**config.mk**
```make
export PLATFORM = ihp-sg13g2
export DESIGN_NAME = stream_to_ram_wr
export DESIGN_NICKNAME = d
export VERILOG_FILES = /design/src/rtl/stream_to_ram_wr.sv
export SDC_FILE = /design/constraint.sdc
export NUM_CORES = 1
export LEC_CHECK = 0
export BUFFER_PORTS_ARGS = -buffer_cell sg13g2_buf_2
export CORE_MARGIN = 20
export CORE_UTILIZATION = 55
export CTS_BUF_LIST = sg13g2_buf_8 sg13g2_buf_16
export DETAILED_ROUTE_END_ITERATION = 8
export PLACE_DENSITY = 0.92
export SLEW_MARGIN = 20
export SYNTH_ARGS = -nofsm -noshare
export SYNTH_HDL_FRONTEND = slang
export SYNTH_SLANG_ARGS = --single-unit
```
**constraint.sdc**
```tcl
create_clock -name clk -period 1.53 [get_ports clk]
set_input_delay 0.0765 -clock clk [delete_from_list [all_inputs] [get_ports clk]]
set_output_delay 0.0765 -clock clk [all_outputs]
set_load 0.005 [all_outputs]
```
**src/rtl/stream_to_ram_wr.sv**
```systemverilog
// Byte stream to ping-pong RAM writer: fills one half of a RAM at a time and
// hands each committed bank to a reader, stalling while both banks are full.
module stream_to_ram_wr #(
  parameter int ADDR_WIDTH = 10,
  parameter int DATA_WIDTH = 8
) (
  input  logic                  clk,
  input  logic                  rst_n,
  input  logic [DATA_WIDTH-1:0] s_data,
  input  logic                  s_valid,
  input  logic                  s_last,
  output logic                  s_ready,
  output logic [DATA_WIDTH-1:0] wr_data,
  output logic [ADDR_WIDTH-1:0] wr_addr,
  output logic                  wr_en,
  output logic                  buf_done,
  output logic                  buf_sel,
  output logic [ADDR_WIDTH-1:0] buf_len,
  input  logic [1:0]            buf_release,
  output logic [1:0]            buf_full
);

  localparam int HALF_DEPTH = 2 ** (ADDR_WIDTH - 1);
  localparam int PW         = ADDR_WIDTH - 1;

  localparam logic [1:0] ST_IDLE = 2'd0;
  localparam logic [1:0] ST_FILL = 2'd1;
  localparam logic [1:0] ST_WAIT = 2'd2;

  logic [1:0]            state_q, state_d;
  logic                  wbank_q, wbank_d;
  logic [PW-1:0]         ptr_q, ptr_d;
  logic [1:0]            buf_full_q, buf_full_d;
  logic                  wr_en_q, wr_en_d;
  logic [DATA_WIDTH-1:0] wr_data_q, wr_data_d;
  logic [ADDR_WIDTH-1:0] wr_addr_q, wr_addr_d;
  logic                  close_pend_q, close_pend_d;
  logic                  close_sel_q, close_sel_d;
  logic [ADDR_WIDTH-1:0] close_len_q, close_len_d;
  logic                  buf_done_q, buf_done_d;
  logic                  buf_sel_q, buf_sel_d;
  logic [ADDR_WIDTH-1:0] buf_len_q, buf_len_d;

  logic accept;
  logic close;

  assign s_ready = (state_q != ST_WAIT);
  assign accept  = s_valid && s_ready;
  assign close   = accept && (s_last || (ptr_q == PW'(HALF_DEPTH - 1)));

  // Handshake: a byte moves when s_valid and s_ready are both high on a
  // rising edge; s_ready depends only on registered state.
  always_comb begin
    state_d      = state_q;
    wbank_d      = wbank_q;
    ptr_d        = ptr_q;
    buf_full_d   = buf_full_q & ~buf_release;
    wr_en_d      = accept;
    wr_data_d    = accept ? s_data : wr_data_q;
    wr_addr_d    = accept ? {wbank_q, ptr_q} : wr_addr_q;
    close_pend_d = close;
    close_sel_d  = close ? wbank_q : close_sel_q;
    close_len_d  = close ? ({1'b0, ptr_q} + ADDR_WIDTH'(1)) : close_len_q;
    buf_done_d   = close_pend_q;
    buf_sel_d    = close_pend_q ? close_sel_q : buf_sel_q;
    buf_len_d    = close_pend_q ? close_len_q : buf_len_q;

    if (close) begin
      // Release is applied first so a close always leaves its own bank full.
      buf_full_d[wbank_q] = 1'b1;
      wbank_d             = ~wbank_q;
      ptr_d               = '0;
      state_d             = buf_full_d[wbank_d] ? ST_WAIT : ST_IDLE;
    end else if (accept) begin
      ptr_d   = ptr_q + PW'(1);
      state_d = ST_FILL;
    end else if ((state_q == ST_WAIT) && !buf_full_q[wbank_q]) begin
      state_d = ST_IDLE;
    end
  end

  always_ff @(posedge clk or negedge rst_n) begin
    if (!rst_n) begin
      state_q      <= ST_IDLE;
      wbank_q      <= 1'b0;
      ptr_q        <= '0;
      buf_full_q   <= 2'b00;
      wr_en_q      <= 1'b0;
      wr_data_q    <= '0;
      wr_addr_q    <= '0;
      close_pend_q <= 1'b0;
      close_sel_q  <= 1'b0;
      close_len_q  <= '0;
      buf_done_q   <= 1'b0;
      buf_sel_q    <= 1'b0;
      buf_len_q    <= '0;
    end else begin
      state_q      <= state_d;
      wbank_q      <= wbank_d;
      ptr_q        <= ptr_d;
      buf_full_q   <= buf_full_d;
      wr_en_q      <= wr_en_d;
      wr_data_q    <= wr_data_d;
      wr_addr_q    <= wr_addr_d;
      close_pend_q <= close_pend_d;
      close_sel_q  <= close_sel_d;
      close_len_q  <= close_len_d;
      buf_done_q   <= buf_done_d;
      buf_sel_q    <= buf_sel_d;
      buf_len_q    <= buf_len_d;
    end
  end

  assign wr_en    = wr_en_q;
  assign wr_data  = wr_data_q;
  assign wr_addr  = wr_addr_q;
  assign buf_done = buf_done_q;
  assign buf_sel  = buf_sel_q;
  assign buf_len  = buf_len_q;
  assign buf_full = buf_full_q;

endmodule

```
## Word level (Yosys, flattened, before mapping)

Index checks and enable logic that the tools add are counted.

| cells by class | value |
|---|---|
| equality and inequality tests | 3 |
| magnitude comparators | 3 |
| add/sub/neg operators | 2 |
| multiplexer cells | 13 |
| bitwise gates (word level) | 4 |
| reductions and logical operators | 8 |

Operator list:

| kind | count |
|---|---|
| two-way mux 9 bit | 2 |
| adder 9 x 1 -> 10 bit, second input constant | 1 |
| two-way mux 2 bit | 5 |
| adder 9 x 1 -> 9 bit, second input constant | 1 |
| equality test 9 bit, second input constant | 1 |
| two-way mux 1 bit | 5 |
| logical AND 1 bit | 4 |
| < comparator 1 x 2 -> 1 bit, second input constant | 2 |
| nonzero test 3 bit | 1 |
| bitwise AND 2 bit | 1 |
| equality test 2 bit, second input constant | 1 |
| inequality test 2 bit, second input constant | 1 |
| NOT 2 bit | 1 |
| bitwise OR 2 bit | 1 |
| nonzero test 2 bit | 1 |
| demux 1 bit (select 1 bit) | 1 |
| >= comparator 1 bit, second input constant | 1 |
| logical NOT 1 bit | 1 |
| logical OR 1 bit | 1 |
| NOT 1 bit | 1 |

| word-level totals | value |
|---|---|
| bits in registers | 57 |
| output and inout bits | 34 |
| bits of input ports | 14 |
| word-level logic and storage cells | 46 |

## Depth between registers and ports, before layout

Gate-level depths: netlist of run 1.

| depth | value |
|---|---|
| depth in word-level cells | 9 |
| mapped depth | 7 |
| gate-level depth less buffers | 5 |

## Worst setup path before layout of run 1

No wires, ideal clock.

| timing path | value |
|---|---|
| path kind | register -> register |
| start | register ptr_q[1] |
| end | register close_len_q[1] |
| path buffers | 2 |
| setup time | 122 ps |
| arrival time | 1021 ps |
| period minus slack after synthesis | 1142 ps |
| stages on the path, launching flop included | 8 |
| required time | 1408 ps |
| path slack | 388 ps |
| cell sequence | dfrbpq_1 buf_8 nand4_1 or4_1 a21o_1 buf_8 inv_16 mux2_1 |

| on the way | value |
|---|---|
| word-level cells in the longest chain between the ends | 3 |
| elaborated cells on any way between the ends | 4 |
| those cells by class | 1 x add/sub; 1 x eq/ne; 2 x reduce/logical |

RTL lines:

| what | RTL line | source |
|---|---|---|
| from (decl) | 32 | `logic [PW-1:0] ptr_q, ptr_d;` |
| from (signal assigned) | 100 | `ptr_q <= ptr_d;` |
| equality test 9 bit | 49 | `assign close = accept && (s_last \|\| (ptr_q == PW'(HALF_DEPTH - 1)));` |
| logical OR 1 bit | 49 |  |
| logical AND 1 bit | 49 |  |
| net close | 45 | `logic close;` |
| to (signal assigned) | 107 | `close_len_q <= close_len_d;` |
| to (decl) | 39 | `logic [ADDR_WIDTH-1:0] close_len_q, close_len_d;` |

The timed path passes the listed nets, and every way through them passes these cells.
A chain may end at the register's enable or synchronous reset.

## Worst setup path after layout of run 1

| timing path | value |
|---|---|
| start | register ptr_q[4] |
| end | register wbank_q |

| on the way | value |
|---|---|
| word-level cells in the longest chain between the ends | 3 |

RTL lines:

| what | RTL line | source |
|---|---|---|
| equality test 9 bit | 49 |  |
| logical OR 1 bit | 49 |  |
| logical AND 1 bit | 49 |  |
| net close | 45 |  |
| to (signal assigned) | 99 | `wbank_q <= wbank_d;` |
| to (decl) | 31 | `logic wbank_q, wbank_d;` |

The timed path passes the listed nets, and every way through them passes these cells.

==> key figures, run 1 <==
Outcome
  – Status: finished, violations left
  – Failing checks: max-fanout violations

Logic synthesis
  – Xor and xnor fraction of the mapped netlist area: 2.632%
  – Most area-hungry cell type in the Yosys netlist: dfrbpq_1
  – Mapped Nets: 203
  – Compound-gate portion of the synthesized area: 7.237%
  – Post-Synthesis Cells: 189
  – Sequential-to-total area share from yosys stat: 63.28%
  – Mapped Area: 4413 sq um
  – Library cells used by synthesis: 26
  – Top post-synthesis cells by area: dfrbpq_1, mux2_1, o21ai_1, xnor2_1, buf_8
  – Avg Inst Size Synth: 23.35 sq um
  – Synth top area share: 63.28%
  – Syn. warnings: 1
  – Simple logic cell fraction of the synthesized area: 7.155%
  – Post-synthesis mux area share: 14.80%
  – Register bit total from synthesis: 57
  – Main combinational cell family by area after synthesis: multiplexers

Timing
  – Clk_skew: 0.007378 ns
  – Final slew viol count: 0
  – Worst rel slew slack: 88.33%
  – Final setup TNS: 0 ns
  – Unrepaired setup endpoints after global routing: false
  – Hold Slack: 0.02481 ns
  – Post-route minimum period: 1.351 ns
  – Tcrit/Tclk final: 88.28%
  – FMAX: 740.4 MHz
  – Final Setup Violations: 0
  – Hold Violations, Final: 0
  – Max-fanout violation count: 1
  – Slew @ Worst Pin: 0.2926 ns

Floorplanning
  – Die H: 129.6 um
  – Die area: 16790 sq um
  – Tap Cells: 0
  – Row cnt: 22
  – Io pins: 48
  – Die X: 129.6 um
  – Initial core utilization: 59.43%
  – Core region area: 7425 sq um

Finish
  – Post-route cell area: 5839 sq um
  – Non-filler cells, final: 283
  – Sequential Area: 2792 sq um
  – Synthesis-to-finish area growth: 32.32%
  – Multi-input combinational cell area: 1404 sq um
  – Total Nets Final: 292
  – Commonest non-fill, non-tap cell in the layout: dfrbpq_1
  – Fill cells: 258
  – # diodes: 0
  – Most frequent cells in the layout: dfrbpq_1, buf_2, mux2_1, o21ai_1, buf_1
  – Layout cell share with drive strength beyond 1: 23.32%

Global routing
  – Grt ovf: 0
  – Antenna violations before repair: 0
  – Largest net degree at the start of global routing: 17
  – Vias in the first global route: 1776
  – GR Util All Layers: 7.063%
  – Global-route wire length before repair: 12260 um

Setup path
  – Critical R2R Launch: ptr_q[4]
  – CP peak stage delay: 0.29 ns
  – Critical-path cell list: nand3_1 -> or4_1 -> a21o_1 -> inv_16 -> buf_1 -> xnor2_1
  – Critical Path Fanout Max: 8
  – R2r endpoint: wbank_q
  – Setup CP Type: reg -> reg
  – Slowest cell on crit path: a21o_1
  – Critical Path Source Type: flip-flop
  – Reg2reg setup slack: 0.18 ns
  – Element type at the critical path end: flip-flop
  – CP arrival: 1.51 ns
  – Worst path required time: 1.69 ns
  – Register-to-Register Path Depth: 6

Routing
  – Metal3 WL: 3255 um
  – DRT iter0 DRCs: 73
  – Drt drc: 0
  – TritonRoute pass-1 iters: 4
  – Via count: 1687
  – DR vias/cell: 5.961
  – Post-Route WL: 7882 um
  – Routed len/inst: 27.85 um
  – Routed Antenna Nets: 0
  – Metal2 Routed Length: 4567 um
  – DR WL Metal4: 59 um

Clock network
  – Total CTS buffers: 17
  – Post-CTS Setup Inserts: 0
  – Clk sinks: 57
  – Clk buf depth: 2
  – H-tree Lvls: 4
  – Clock Latency Late Sink: 0.29 ns
  – Clock root buffer: buf_8
  – Clk slew on worst S/H paths: 0.03 ns
  – CTS tree: done

Placed design
  – Placed insts: 248
  – Area after DPL: 4872 sq um
  – GPL Wtd Cong: 0.4908
  – Final HPWL DP: 5428 um
  – PortBufs: 47

Min path
  – HP Class: in -> reg
  – Hold path endpoint: buf_full[1]
  – Hold_sp: buf_release[1]
  – Worst hold stages: 3

Power and ir drop
  – Worst IR Drop VDD: 3127 uV
  – Leak: 158.6 nW
  – Power per standard cell area: 843.7 nW/um^2

Run
  – Max-Cap Viols: 0
==> power breakdown <==
part           internal, W  switching [W]
Combinational     0.000238       0.000180
Sequential         0.00229      0.0000836
Clock              0.00157       0.000556
Total              0.00411       0.000820
==> critical path: cells and delay by family, from the launching register on <==
kind | cells | cell delay, ns
xor+xnor | 1 | 0.09
buf+inv | 2 | 0.16
compound gates | 1 | 0.29
flops | 1 | 0.26
simple gates | 2 | 0.43
==> layer usage <==
metal,vias to the layer above,part of all wire [%],global-route usage (%)
Metal5,-,0,0
Metal1,888,-,-
Metal3,21,41,10.54
Metal4,0,0.75,0
Metal2,778,58,18.74
==> how the worst max path moves through the flow <==
stage | to | cells past startpoint | slack (ns) | startpoint
after global placement | wbank_q | 6 | 0.24 | ptr_q[4]
after global routing | close_len_q[6] | 5 | 0.09 | ptr_q[4]
after floorplan | close_len_q[1] | 7 | 0.39 | ptr_q[1]
final | wbank_q | 6 | 0.18 | ptr_q[4]
after detailed placement | wbank_q | 6 | 0.20 | ptr_q[4]
after CTS | wbank_q | 6 | 0.19 | ptr_q[4]
==> metrics by stage <==
stage | setup slack (ns) | utilization [%] | total power [W]
after global routing | 0.08709 | 78.64 | 0.005087
after floorplan | 0.3876 | - | 0.002614
after CTS | 0.1870 | 78.64 | 0.004952
final | 0.1793 | 78.64 | 0.004926
after detailed placement | 0.2049 | 65.62 | 0.002796
after global placement | 0.2443 | 65.62 | 0.002781
==> logic make-up (layout without fill, tap and decap cells) <==
family / count (synthesis) / count (layout)
AND/OR/NAND/NOR: 34 / 34
buffers and inverters: 21 / 115
multiplexers: 36 / 36
flip-flops: 57 / 57
XOR/XNOR: 8 / 8
AO/OA/AOI/OAI: 33 / 33
==> flip-flops by register name, summed over array words and instances, names as in the netlist, 2 cells and up <==
name / count
close_len_q: 10
buf_len: 10
wr_data: 8
ptr_q: 9
buf_full: 2
wr_addr: 10
state_q: 2
==> synth_stat cells <==
master and count:
mux2_1 36, or4_1 2, buf_1 4, and4_1 2, xnor2_1 6, nand4_1 1
inv_1 10, a221oi_1 1, nand3b_1 1, xor2_1 2, o21ai_1 22, nand2b_1 3
or2_1 1, dfrbpq_1 57, a21o_1 4, buf_2 3, nand3_1 7, nor4_1 1
inv_16 1, nand2_2 1, nand2_1 8, nor3_1 1, a21oi_1 6, buf_8 3
and2_1 1, nor2_1 5
==> layout make-up <==
cell class	instances	area share [%]
clock inverters	7	0.6526
repair buffers	80	13.11
inverters	11	1.523
flip-flops and latches	57	47.82
clock buffers	17	12.83
multi-input cells	111	24.05
==> repair_timing <==
| item | 4_1_cts | 5_1_grt |
|---|---|---|
| endpoints found under the hold margin | 12 | 0 |
| hold buffers | 11 | 0 |
| resized for setup | 0 | 0 |
Note: power is estimated with default switching activity, not from simulation.
==> run 2: changes to the inputs <==
- BUFFER_PORTS_ARGS: -buffer_cell sg13g2_buf_2 -> -buffer_cell sg13g2_buf_1
- TNS_END_PERCENT: unset -> 5
==> key figures, run 2 (synthesis gave the netlist of run 1 again) <==
Finish
  – # diodes: 0 (unchanged)
  – Synthesis-to-finish area growth: 29.85%
  – Post-route cell area: 5730 sq um (-1.9%)
  – Commonest non-fill, non-tap cell in the layout: buf_1
  – Layout cell share with drive strength beyond 1: 9.253% (-14 points)
  – Most frequent cells in the layout: buf_1, dfrbpq_1, mux2_1, o21ai_1, inv_1
  – Total Nets Final: 290 (-0.68%)
  – Post-route core utilization: 77.18% (-1.5 points)
  – Non-filler cells, final: 281 (-0.71%)

Clock network
  – Clk sinks: 57 (unchanged)
  – Clk slew on worst S/H paths: 0.03 ns (about the same)
  – Post-CTS Setup Inserts: 0 (unchanged)
  – Clock root buffer: buf_8
  – H-tree Lvls: 4 (unchanged)
  – Clock Latency Late Sink: 0.29 ns (about the same)
  – CTS tree: done
  – Total CTS buffers: 17 (unchanged)
  – Clk buf depth: 2 (unchanged)

Power and ir drop
  – Power per standard cell area: 858.6 nW/um^2 (+1.8%)
  – Leak: 164.1 nW (+3.4%)
  – Worst IR Drop VDD: 7900 uV (+150%)

Timing
  – Tcrit/Tclk final: 94.63% (+6.4 points)
  – Final slew viol count: 0 (unchanged)
  – Final setup TNS: 0 ns (unchanged)
  – Final Setup Violations: 0 (unchanged)
  – Hold Violations, Final: 0 (unchanged)
  – FMAX: 690.7 MHz (-6.7%)
  – Clk_skew: 0.006384 ns (-0.0009935 ns)
  – Slew @ Worst Pin: 0.2222 ns (-0.07048 ns)
  – Max-fanout violation count: 1 (unchanged)
  – Worst rel slew slack: 91.14% (+2.8 points)
  – Post-route minimum period: 1.448 ns (+0.09716 ns)

Setup path
  – Element type at the critical path end: flip-flop
  – Buf/Inv on CP: 2 (unchanged)
  – Reg2reg setup slack: 0.08 ns (-0.10 ns)
  – Worst path required time: 1.70 ns (about the same)
  – CP peak stage delay: 0.27 ns (-0.02 ns)
  – Critical R2R Launch: ptr_q[5]
  – Register-to-Register Path Depth: 6 (unchanged)
  – CP delay by family, top: simple AND/OR/NAND/NOR gates
  – Slowest cell on crit path: or4_1
  – CP Depth: 6 (unchanged)
  – Critical-path cell list: nand4_1 -> or4_1 -> a21o_2 -> inv_16 -> buf_2 -> mux2_1
  – R2r endpoint: close_len_q[5]
  – Critical Path Fanout Max: 8 (unchanged)
  – Setup CP Type: reg -> reg
  – Critical Path Source Type: flip-flop
  – CP arrival: 1.62 ns (+0.11 ns)

Global routing
  – Grt ovf: 0 (unchanged)
  – Global-route wire length before repair: 12420 um (+1.3%)
  – Vias in the first global route: 1785 (+0.51%)
  – GR Util All Layers: 7.293% (+0.23 points)
  – Largest net degree at the start of global routing: 17 (unchanged)
  – Antenna violations before repair: 0 (unchanged)

Routing
  – DR vias/cell: 6.210 (+4.2%)
  – DRT iter0 DRCs: 62 (-15%)
  – Routed Antenna Nets: 0 (unchanged)
  – Via count: 1745 (+3.4%)
  – Post-Route WL: 8248 um (+4.6%)
  – Drt drc: 0 (unchanged)
  – Routed len/inst: 29.35 um (+5.4%)
  – TritonRoute pass-1 iters: 4 (unchanged)

Min path
  – HP Class: in -> reg
  – Hold path endpoint: buf_full[0]
  – Worst hold stages: 3 (unchanged)
  – Hold_sp: buf_release[0]

Outcome
  – Failing checks: max-fanout violations
  – Status: finished, violations left

Floorplanning
  – Die X: 129.6 um (unchanged)
  – Tap Cells: 0 (unchanged)
  – Initial core utilization: 59.43% (unchanged)
  – Die H: 129.6 um (unchanged)
  – Io pins: 48 (unchanged)
  – Die area: 16790 sq um (unchanged)
  – Row cnt: 22 (unchanged)
  – Core region area: 7425 sq um (unchanged)

Placed design
  – Area after DPL: 4810 sq um (-1.3%)
  – PortBufs: 47 (unchanged)
  – Placed insts: 249 (+0.40%)
  – GPL Wtd Cong: 0.4903 (-0.10%)
  – Final HPWL DP: 5673 um (+4.5%)

Run
  – Max-Cap Viols: 0 (unchanged)
==> run 2: cell types whose count changed in the layout (fill, tap and decap cells not counted) <==
| cell | change |
|---|---|
| buf_4 | +1 |
| a21o_2 | +1 |
| dlygate4sd3_1 | -3 |
| buf_2 | -42 |
| a21o_1 | -1 |
| buf_1 | +42 |
==> run 2: cell type report <==
| type | instances | area (sq um) |
|---|---|---|
| repair buffers | 78 | 655.0 |
| fillers | 252 | 1695 |
| multi-input cells | 111 | 1406 |
| inverters | 11 | 88.91 |
| clock buffers | 17 | 749.3 |
| flip-flops and latches | 57 | 2792 |
| clock inverters | 7 | 38.10 |
==> run 2: tightest hold or removal path: stages <==
cell      delay (ns)
buf_1           0.06
nand2b_1        0.08
o21ai_1         0.04
==> run 2: metal layers <==
layer   up-vias  global-route usage (%)  share of wire (%)  routed length (um)
Metal1      885                       -                  -                   -
Metal5        -                       0                  0                   0
Metal3       46                   10.65                 41                3405
Metal4        0                  0.2018                2.9                 239
Metal2      814                   19.46                 56                4602
==> run 2: worst max-delay path by stage <==
stage / from / end / slack [ns]
3_5_place_dp: ptr_q[6] / close_len_q[3] / 0.10
2_1_floorplan: ptr_q[1] / close_len_q[1] / 0.39
5_1_grt: ptr_q[5] / close_len_q[2] / -0.003
6_report: ptr_q[5] / close_len_q[5] / 0.08
4_1_cts: ptr_q[5] / close_len_q[2] / 0.07
3_3_place_gp: ptr_q[2] / close_len_q[5] / 0.15
==> run 2: repair_timing <==
item	in CTS	in global routing
endpoints found under the setup margin	0	7
hold buffers	8	0
resized for setup	0	1
hold endpoints to repair	8	0
==> run 2: stage by stage <==
stage               total power (W)  hold slack, ns  setup slack (ns)
floorplan                  0.002614          0.1503            0.3876
global placement           0.002754          0.2645            0.1538
detailed placement         0.002777          0.2668            0.1028
CTS                        0.004940        0.002036           0.07407
global route               0.005062       -0.003545         -0.003395
finish                     0.004919        0.007136           0.08219
==> run 2: power breakdown <==
part           switching, W  internal, W
combinational      0.000193     0.000208
clock              0.000563      0.00157
sequential        0.0000878      0.00229
==> run 3: changes to the inputs <==
- clock period: 1.53 -> 1.45 ns (I/O delays scaled with it)
==> key figures, run 3 (synthesis gave the netlist of run 1 again) <==
Outcome
  – Status: finished, violations left
  – Failing checks: max-fanout violations

Power and ir drop
  – Worst IR Drop VDD: 5822 uV (-26%)
  – Power per standard cell area: 891.0 nW/um^2 (+3.8%)
  – Total power: 0.005162 W (+4.9%)
  – Leak: 154.9 nW (-5.6%)

Setup path
  – Register-to-Register Path Depth: 6 (unchanged)
  – Element type at the critical path end: flip-flop
  – Critical Path Source Type: flip-flop
  – Slowest cell on crit path: dfrbpq_1
  – Critical-path cell list: nand3_1 -> or4_1 -> a21o_2 -> inv_16 -> buf_2 -> mux2_1
  – Critical Path Fanout Max: 8 (unchanged)
  – Setup crit end: close_len_q[2]
  – Reg2reg setup slack: 0.07 ns (about the same)
  – Setup CP Type: reg -> reg
  – Worst Setup SP: ptr_q[2]
  – CP peak stage delay: 0.25 ns (-0.02 ns)
  – CP arrival: 1.55 ns (-0.07 ns)
  – Critical R2R Launch: ptr_q[2]
  – R2r endpoint: close_len_q[2]
  – Worst path required time: 1.62 ns (-0.08 ns)

Placed design
  – Final HPWL DP: 5500 um (-3.0%)
  – Placed insts: 252 (+1.2%)
  – GPL Wtd Cong: 0.4933 (+0.61%)
  – Area after DPL: 4817 sq um (+0.15%)
  – PortBufs: 47 (unchanged)

Global routing
  – Global-route wire length before repair: 12340 um (-0.64%)
  – Vias in the first global route: 1808 (+1.3%)
  – Antenna violations before repair: 0 (unchanged)
  – Grt ovf: 0 (unchanged)
  – Largest net degree at the start of global routing: 17 (unchanged)
  – GR Util All Layers: 7.094% (-0.20 points)

Timing
  – Clk_skew: 0.01162 ns (+0.005233 ns)
  – Unrepaired setup endpoints after global routing: false
  – Slew @ Worst Pin: 0.2372 ns (+0.01508 ns)
  – Final slew viol count: 0 (unchanged)
  – Hold Violations, Final: 0 (unchanged)
  – Worst rel slew slack: 90.54% (-0.60 points)
  – Post-route minimum period: 1.376 ns (-0.07184 ns)
  – Final setup TNS: 0 ns (unchanged)
  – Tcrit/Tclk final: 94.89% (+0.27 points)
  – FMAX: 726.8 MHz (+5.2%)
  – Max-fanout violation count: 1 (unchanged)
  – Final Setup Violations: 0 (unchanged)

Clock network
  – Clock root buffer: buf_8
  – H-tree Lvls: 4 (unchanged)
  – Clock Latency Late Sink: 0.29 ns (about the same)
  – Clk buf depth: 2 (unchanged)
  – Clk slew on worst S/H paths: 0.03 ns (about the same)
  – CTS tree: done
  – Total CTS buffers: 17 (unchanged)
  – Clk sinks: 57 (unchanged)

Finish
  – Commonest non-fill, non-tap cell in the layout: buf_1
  – Most frequent cells in the layout: buf_1, dfrbpq_1, mux2_1, o21ai_1, inv_1
  – Total Nets Final: 297 (+2.4%)
  – # diodes: 0 (unchanged)
  – Post-route cell area: 5793 sq um (+1.1%)
  – Synthesis-to-finish area growth: 31.29%
  – Layout cell share with drive strength beyond 1: 7.292% (-2.0 points)
  – Non-filler cells, final: 288 (+2.5%)

Floorplanning
  – Io pins: 48 (unchanged)
  – Tap Cells: 0 (unchanged)
  – Core region area: 7425 sq um (unchanged)
  – Die area: 16790 sq um (unchanged)
  – Initial core utilization: 59.43% (unchanged)
  – Die X: 129.6 um (unchanged)
  – Row cnt: 22 (unchanged)
  – Die H: 129.6 um (unchanged)

Routing
  – Routed Antenna Nets: 0 (unchanged)
  – Drt drc: 0 (unchanged)
  – Via count: 1792 (+2.7%)
  – DR vias/cell: 6.222 (+0.20%)
  – TritonRoute pass-1 iters: 4 (unchanged)
  – DRT iter0 DRCs: 121 (+95%)
  – Post-Route WL: 7922 um (-4.0%)
  – Routed len/inst: 27.51 um (-6.3%)

Min path
  – HP Class: in -> reg

Run
  – Max-Cap Viols: 0 (unchanged)
## run 3: worst min path at each step
stage	depth (start not counted)	start	to	slack (ns)
3_3_place_gp	2	s_data[5]	wr_data[5]	0.26
6_report	4	s_last	ptr_q[5]	0.12
3_5_place_dp	2	s_data[3]	wr_data[3]	0.26
5_1_grt	4	s_last	ptr_q[5]	0.14
4_1_cts	4	s_last	ptr_q[5]	0.11
2_1_floorplan	1	s_valid	state_q[0]	0.15
## run 3: timing repair
action                                  in CTS  in global routing
hold buffers                                11                  0
endpoints found under the setup margin       0                  7
resized for setup                            0                  1
hold endpoints to repair                    11                  0
setup buffers                                0                  1
## run 3: routing by layer
layer / wire [um] / vias up / GRT usage [%]
Metal1: - / 898 / -
Metal2: 4353 / 825 / 19.31
Metal3: 3229 / 69 / 10.21
Metal4: 339 / 0 / 0
Metal5: 0 / - / 0
## run 3: worst max-delay path, delay by kind of cell, from the launching register on
family,cells,cell delay [ns]
AO/OA/AOI/OAI,1,0.24
AND/OR/NAND/NOR,2,0.41
buffers and inverters,2,0.17
flip-flops,1,0.25
multiplexers,1,0.18
## run 3: final cells by class
class	instances	area (sq um)
Sequential cell	57	2792
Fill cell	273	1631
Multi-Input combinational cell	111	1406
Clock buffer	17	749.3
Timing Repair Buffer	85	718.5
Inverter	11	88.91
Clock inverter	7	38.10
## run 3: power by group
part	switching, W	internal, W
clock network	0.000572	0.00166
logic	0.000198	0.000223
registers	0.0000881	0.00242
## run 3: per-stage QoR
step / setup slack [ns] / hold slack [ns] / util (%)
after global routing: 0.03848 / 0.1379 / 78.03
after CTS: 0.03476 / 0.1087 / 77.91
final: 0.07403 / 0.1203 / 78.03
after floorplan: 0.3076 / 0.1463 / -
after global placement: 0.1149 / 0.2605 / 64.88
after detailed placement: 0.06018 / 0.2629 / 64.88
